==> config.mk <==
export PLATFORM = ihp-sg13g2
export DESIGN_NAME = demux_scheduler
export DESIGN_NICKNAME = d
export VERILOG_FILES = /design/src/rtl/demux_sched_pkg.sv /design/src/rtl/demux_sel_ctr.sv /design/src/rtl/demux_scheduler.sv
export SDC_FILE = /design/constraint.sdc
export NUM_CORES = 1
export LEC_CHECK = 0
export BUFFER_PORTS_ARGS = -buffer_cell sg13g2_buf_4
export CORE_ASPECT_RATIO = 1.1
export CORE_UTILIZATION = 45
export CTS_BUF_LIST = sg13g2_buf_4
export CTS_CLUSTER_SIZE = 8
export DETAILED_ROUTE_END_ITERATION = 16
export PLACE_DENSITY = 0.7
export REMOVE_ABC_BUFFERS = 1
export SETUP_SLACK_MARGIN = 0.4
export SLEW_MARGIN = 0
export SYNTH_ARGS = -nofsm -noshare
export SYNTH_HDL_FRONTEND = slang
export SYNTH_SLANG_ARGS = --single-unit
==> constraint.sdc <==
create_clock -name clk -period 1.54 [get_ports clk]
set_clock_uncertainty 0.2 [all_clocks]
set_input_delay 0.154 -clock clk [delete_from_list [all_inputs] [get_ports clk]]
set_output_delay 0.154 -clock clk [all_outputs]
set_load 0.03 [all_outputs]
==> src/rtl/demux_sched_pkg.sv <==
// demux_sched_pkg: shared FSM encoding and select width for the demux scheduler
package demux_sched_pkg;
    localparam int N_OUT_DEF = 4;
    localparam int SEL_W = $clog2(N_OUT_DEF);
    typedef enum logic {EMPTY = 1'b0, FULL = 1'b1} state_t;
endpackage

==> src/rtl/demux_sel_ctr.sv <==
// demux_sel_ctr: per-channel beat counting and select-pointer advance at burst boundaries
module demux_sel_ctr
    import demux_sched_pkg::*;
#(
    parameter int N_OUT = N_OUT_DEF,
    parameter int BURST_W = 4
)(
    input  logic                       clk,
    input  logic                       reset,
    input  logic                       i_deliver,
    input  logic                       i_idle,
    input  logic                       i_cfg_mode,
    input  logic [$clog2(N_OUT)-1:0]   i_cfg_fixed_sel,
    input  logic [BURST_W-1:0]         i_cfg_burst,
    output logic [$clog2(N_OUT)-1:0]   o_sel
);
    localparam int SW = $clog2(N_OUT);
    localparam logic [SW-1:0] S1 = SW'(1);
    localparam logic [BURST_W-1:0] B1 = BURST_W'(1);
    localparam logic [BURST_W:0] ONE = (BURST_W+1)'(1);
    logic [BURST_W-1:0] r_beat, r_burst;
    logic [BURST_W:0]   w_len;
    logic               w_last, w_load;
    logic [SW-1:0]      w_sel_next;
    // a burst length of zero is treated as one item per channel
    assign w_len = (r_burst == '0) ? ONE : {1'b0, r_burst};
    assign w_last = i_deliver && (({1'b0, r_beat} + ONE) == w_len);
    // burst length is only re-sampled between bursts so mid-burst edits wait
    assign w_load = w_last || (i_idle && r_beat == '0);
    assign w_sel_next = i_cfg_mode ? i_cfg_fixed_sel : o_sel + S1;
    // beat counter, latched burst length and select pointer
    always_ff @(posedge clk) begin
        if (reset) begin
            r_beat  <= '0;
            r_burst <= '0;
            o_sel   <= '0;
        end else begin
            if (i_deliver) r_beat <= w_last ? '0 : r_beat + B1;
            if (w_last) o_sel <= w_sel_next;
            if (w_load) r_burst <= i_cfg_burst;
        end
    end
endmodule

==> src/rtl/demux_scheduler.sv <==
// demux_scheduler: single-entry holding register steering items to one of N_OUT channels
module demux_scheduler
    import demux_sched_pkg::*;
#(
    parameter int N_OUT = N_OUT_DEF,
    parameter int DATA_W = 8,
    parameter int BURST_W = 4
)(
    input  logic                       clk,
    input  logic                       reset,
    input  logic                       in_valid,
    input  logic [DATA_W-1:0]          in_data,
    output logic                       in_ready,
    output logic [N_OUT-1:0]           out_valid,
    output logic [DATA_W-1:0]          out_data,
    input  logic [N_OUT-1:0]           out_ready,
    output logic [$clog2(N_OUT)-1:0]   sel,
    input  logic                       cfg_mode,
    input  logic [$clog2(N_OUT)-1:0]   cfg_fixed_sel,
    input  logic [BURST_W-1:0]         cfg_burst,
    output logic [15:0]                deliv_cnt
);
    localparam logic [N_OUT-1:0] OH1 = N_OUT'(1);
    state_t            r_state, w_next;
    logic [DATA_W-1:0] r_data;
    logic [15:0]       r_cnt;
    logic              w_full, w_accept, w_deliver;
    assign w_full = r_state == FULL;
    assign w_deliver = w_full && out_ready[sel];
    // ready passes straight through from the selected channel so a full slot can refill each cycle
    assign in_ready = !w_full || out_ready[sel];
    assign w_accept = in_valid && in_ready;
    assign out_valid = w_full ? OH1 << sel : '0;
    assign out_data = r_data;
    assign deliv_cnt = r_cnt;
    // next state: accept always leaves us holding an item, a bare deliver empties the slot
    always_comb begin
        w_next = w_accept ? FULL : (w_deliver ? EMPTY : r_state);
    end
    // state, holding register and delivered-item counter
    always_ff @(posedge clk) begin
        if (reset) begin
            r_state <= EMPTY;
            r_data  <= '0;
            r_cnt   <= '0;
        end else begin
            r_state <= w_next;
            if (w_accept) r_data <= in_data;
            if (w_deliver) r_cnt <= r_cnt + 16'd1;
        end
    end
    demux_sel_ctr #(.N_OUT(N_OUT), .BURST_W(BURST_W)) u_sel_ctr (
        .clk             (clk),
        .reset           (reset),
        .i_deliver       (w_deliver),
        .i_idle          (!w_full),
        .i_cfg_mode      (cfg_mode),
        .i_cfg_fixed_sel (cfg_fixed_sel),
        .i_cfg_burst     (cfg_burst),
        .o_sel           (sel)
    );
endmodule
Word-level counts from Yosys, hierarchy flattened:

Index checks and enable logic that the tools add are counted.

* register bits: 35
* bits of input ports: 22
* output and inout port bits: 31
* word-level logic and storage cells: 31

* add/sub/neg operators: 4
* magnitude comparators: 1
* equality and inequality tests: 1
* shift-type cells: 1
* muxes and demuxes: 8
* reductions and logical operators: 10

Operators by type and width (count)
* 16-bit by 1-bit adder with 16-bit output (second input constant): 1
* 4-bit 2-to-1 mux: 3
* 4-bit logical NOT: 2
* 4-bit by 1-bit adder with 5-bit output (second input constant): 1
* 5-bit == test: 1
* 4-bit by 1-bit adder with 4-bit output (second input constant): 1
* 1-bit logical AND: 4
* 1-bit by 2-bit left shift with 4-bit output (first input constant): 1
* 2-bit by 3-bit < comparator with 1-bit output (second input constant): 1
* 1-bit 2-to-1 mux: 3
* 2-bit by 1-bit adder with 2-bit output (second input constant): 1
* 1-bit binary-select mux with 2-bit select: 1
* 1-bit logical OR: 2
* 2-bit 2-to-1 mux: 1
* 2-bit nonzero test: 1
* 1-bit logical NOT: 1

Logic depth before layout (Yosys ltp):

* word-level depth: 5
* mapped depth: 8
* gate-level depth less buffers: 6

Modules after synthesis:

Synthesis repeated with hierarchy kept, for this count alone.

* cells, all modules: 221
* area total of the unflattened synthesis: 3777.4 um^2

By module, submodules not included
* demux_scheduler: times used 1, cells each 144, area each 2554.6 um^2
* demux_sel_ctr: times used 1, cells each 77, area each 1222.8 um^2

Worst setup path after synthesis:

Ideal clock, no wire load.

* kind: reg2reg
* from: register u_sel_ctr.o_sel[0]
* to: register r_data[5] (netlist: out_data[5])
* arrival time: 1.323 ns
* path slack: -0.110 ns
* cell stages (with the launch flop): 9
* path buffers: 2
* cells stage by stage: dfrbpq_1 -> mux2_1 -> mux2_1 -> nand2b_1 -> and2_1 -> buf_1 -> buf_2 -> nand2b_1 -> a21oi_1

* word-level cells in the longest chain between the ends: 4

Ends and longest elaborated chain
* start: declaration: line demux_sel_ctr.sv:15 `output logic [$clog2(N_OUT)-1:0] o_sel`
* start signal: assignment: line demux_sel_ctr.sv:39 `if (w_last) o_sel <= w_sel_next;`
* 1-bit binary-select mux with 2-bit select: line demux_scheduler.sv:31 `assign in_ready = !w_full || out_ready[sel];`
* 1-bit 2-to-1 mux (implied by the code): line demux_scheduler.sv:31
* 1-bit logical OR: line demux_scheduler.sv:31
* named net in_ready: line demux_scheduler.sv:13 `output logic in_ready,`
* 1-bit logical AND: line demux_scheduler.sv:32 `assign w_accept = in_valid && in_ready;`
* end signal: assignment: line demux_scheduler.sv:48 `if (w_accept) r_data <= in_data;`
* end: declaration: line demux_scheduler.sv:25 `logic [DATA_W-1:0] r_data;`

The timed path passes the listed nets, and every way through them passes these cells. The select of a mux whose other input is x is not followed.
A chain may end at the register's enable or synchronous reset.

Final worst setup path:

* from: register u_sel_ctr.r_beat[1]
* to: register u_sel_ctr.r_burst[3]

* word-level cells in the longest chain between the ends: 4

Ends and longest elaborated chain
* start: declaration: line demux_sel_ctr.sv:21 `logic [BURST_W-1:0] r_beat, r_burst;`
* start signal: assignment: line demux_sel_ctr.sv:38 `if (i_deliver) r_beat <= w_last ? '0 : r_beat + B1;`
* 4-bit by 1-bit adder with 5-bit output: line demux_sel_ctr.sv:27 `assign w_last = i_deliver && (({1'b0, r_beat} + ONE) == w_len);`
* 5-bit == test: line demux_sel_ctr.sv:27
* 1-bit logical AND: line demux_sel_ctr.sv:27
* 1-bit logical OR *: line demux_sel_ctr.sv:29 `assign w_load = w_last || (i_idle && r_beat == '0);`
* end signal: assignment: line demux_sel_ctr.sv:40 `if (w_load) r_burst <= i_cfg_burst;`
* end: declaration: line demux_sel_ctr.sv:21

Mark *: on every way between the ends. The rest lies on a longest branch, timed or not.

==> results.md <==
* Max-cap violations at 0
* Boundary pin count at 53
* Number of tapcells at 0
* Clock Tree Buf Depth at 2
* Area taken by multi-input logic gates at 1670 um^2
* Antenna viol nets, final at 0
* Max H-tree Level at 3
* Sequential element share of the synthesized area at 0.504
* Ratio of cells with drive above 1 in the final layout at 0.308
* End-of-flow core utilization at 0.767
* Width of the chip at 118 um
* Routability congestion estimate at 0.527
* Post-route DRC at 0
* Initial antenna violation count at 0
* Classification of the worst setup path: flip-flop to flip-flop
* Most frequent standard cell in the layout excluding fill and tap cells: buf_4
* Power density over the cells at 368 nW/um^2
* Arr. time, crit path at 1.36 ns
* Maximum number of pins on one net before global-route repair at 9
* Dominant cells by area after synthesis: dfrbpq_1 50%, nor2_1 4.7%, a21oi_1 4.3%
* Combined global-route utilization of all metal layers at 0.0717
* Crit path max-delay cell type: dfrbpq_2
* Chip Height at 126 um
* DRT Wirelength at 7.72 mm
* Net count, final at 392
* Gate count of the mapped netlist at 205
* Remaining global-route overflow at 0
* Number of clock buffers inserted by TritonCTS at 9
* Floorplan core area at 7180 um^2
* Starting Density at 0.474
* Relative max-transition margin at 0.923
* Highest-count cells in the layout ignoring fill and taps: 58 x buf_4, 43 x buf_1, 35 x tiehi, 28 x dfrbpq_1, 19 x nor2_1
* R2r worst-path depth at 7
* Clk Latency, worst-skew pair at 0.22 ns
* Dominant cell type by area after synthesis: dfrbpq_1
* Proportion of netlist area held by the largest area contributor at 0.504
* Critical Path Sink Type: flip-flop
* CTS tree: built
* Top cell family by delay on the critical path: simple AND/OR/NAND/NOR gates
* Actual slew at the worst max-slew pin at 0.193 ns
* Fin crit share at 0.947
* Average routed wire per standard cell at 20.7 um
* Count of cell types in the netlist at 29
* Number of cells on the worst hold path at 4
* Area added between synthesis and finish at 61.9%
* Violation count after the first detailed-routing iteration at 92
* Worst setup SP type: flip-flop
* Delay contributed by the slowest stage of the critical path at 0.22 ns
* Buffers & Inverters on Critical Path at 1
* FMAX at 0.686 GHz
* First-pass GRT wire length at 11.8 mm
* Clk sinks at 35
* Post-synthesis instance area at 3400 um^2
* Status: complete, no violations
* Setup repair after global routing missed its margin: true
* Drt via density at 4.96
* Leak Pwr at 152 nW
* Router iterations before antenna repair at 4
* Req. time, crit path at 1.45 ns
* Die ar. at 14900 um^2
* Cell Chain, Critical Path: nand3_1 > xnor2_1 > a221oi_1 > and3_2 > buf_1 > a21oi_2 > mux2_1
* Core Rows at 23
* Setup slack, reg-to-reg at 0.08 ns
* Classification of the worst-slack hold path: primary input to flip-flop
* Average footprint of a synthesized cell at 16.6 um^2
* Number of fill cells at 312
* Total of warnings raised by yosys at 1
* Final number of max-transition violations at 0
* Clock Root Buffer: buf_4
* Worst hold-check slack at 0.0178 ns
* Via count of the first global-routing pass at 1869
* Number of endpoints failing setup at the final stage at 0
* Port bufs at 52
* Final worst path period need at 1.46 ns
* Clock-pin slew reported for the worst setup and hold paths after clock tree synthesis at 0.05 ns
* Number of register bits inferred by synthesis at 35
* Critical path fanouts, max at 5
* Final hold violation count at 0
* Via count at 1849
* Number of max-fanout violations in the final report at 0
* Post-route total power at 2.02 mW
* Number of gates on the worst path with buffers counted at 7
* Register area at 1730 um^2
* Worst vdd rail ir drop at 0.0100 V
* DP Wirelength at 5.04 mm
* Diode count at 0
==> worst paths after layout <==
path,to,startpoint
max,u_sel_ctr.r_burst[3],u_sel_ctr.r_beat[1]
max reg2reg,u_sel_ctr.r_burst[3],u_sel_ctr.r_beat[1]
min reg2reg,out_data[5],out_data[5]
min,u_sel_ctr.o_sel[1],cfg_fixed_sel[1]
==> layout make-up <==
| cell class | instances | area share |
|---|---|---|
| sequential | 35 | 0.314 |
| multi-input combinational | 155 | 0.304 |
| timing repair buffer | 128 | 0.299 |
| tie | 35 | 0.0461 |
| clock buffer | 9 | 0.0237 |
| inverter | 6 | 0.00857 |
| clock inverter | 5 | 0.00494 |
==> what timing repair did <==
action                     4_1_cts  5_1_grt
resized for setup               41       18
pin swaps                       31       17
hold endpoints to repair        14        0
setup buffers                   27       15
hold buffers                    16        0
setup endpoints to repair       39       40
==> kinds of logic after synthesis <==
family                    Yosys count  synth area share
AOI/OAI and AO/OA                  29            0.0832
xor gates and xnor gates           19            0.0811
buffers and inverters              14            0.0320
DFF                                35             0.504
muxes                               8            0.0427
other                               1           0.00213
and+or+nand+nor                    99             0.255
==> routing by layer <==
| metal | global-route usage | wire (um) |
|---|---|---|
| Metal5 | 0 | 0 |
| Metal4 | 0.00129 | 308 |
| Metal3 | 0.103 | 3080 |
| Metal2 | 0.196 | 4340 |
==> where the power goes <==
group / switching (mW) / internal, mW
clock network: 0.226 / 0.224
logic: 0.122 / 0.168
registers: 0.0191 / 1.27
==> Yosys cell counts, drive strengths merged <==
| cell | instances |
|---|---|
| nand3b | 1 |
| and3 | 3 |
| nor4 | 2 |
| or3 | 1 |
| nor2b | 12 |
| buf | 8 |
| inv | 6 |
| and2 | 9 |
| tiehi | 1 |
| nand3 | 8 |
| o21ai | 8 |
| nand2b | 12 |
| a22oi | 2 |
| xor2 | 10 |
| a21oi | 17 |
| mux2 | 8 |
| or2 | 1 |
| dfrbpq | 35 |
| nand4 | 2 |
| a221oi | 2 |
| nor3 | 8 |
| nand2 | 18 |
| xnor2 | 9 |
| nor2 | 22 |
==> registers in the layout, summed over array words and instances, names as in the netlist <==
| name | flops |
|---|---|
| out_data | 8 |
| u_sel_ctr.o_sel | 2 |
| u_sel_ctr.r_burst | 4 |
| u_sel_ctr.r_beat | 4 |
| r_state | 1 |
| deliv_cnt | 16 |
==> worst reg2reg max path, stage delays in order (launching register included) <==
cell	delay, ns
dfrbpq_2	0.22
nand3_1	0.12
xnor2_1	0.12
a221oi_1	0.18
and3_2	0.19
buf_1	0.08
a21oi_2	0.06
mux2_1	0.16
==> per-stage QoR <==
step / cells / setup TNS [ns] / worst slack [ns] / area (um^2)
after floorplan: 231 / -1.26 / -0.179 / 3570
after global placement: 301 / 0 / 0.0137 / 4470
after detailed placement: 301 / -0.0950 / -0.0421 / 4470
after CTS: 358 / 0 / 0.124 / 5310
after global routing: 373 / 0 / 0.0122 / 5500
final: 373 / 0 / 0.0817 / 5500
Power figures use the tool's default switching activity.
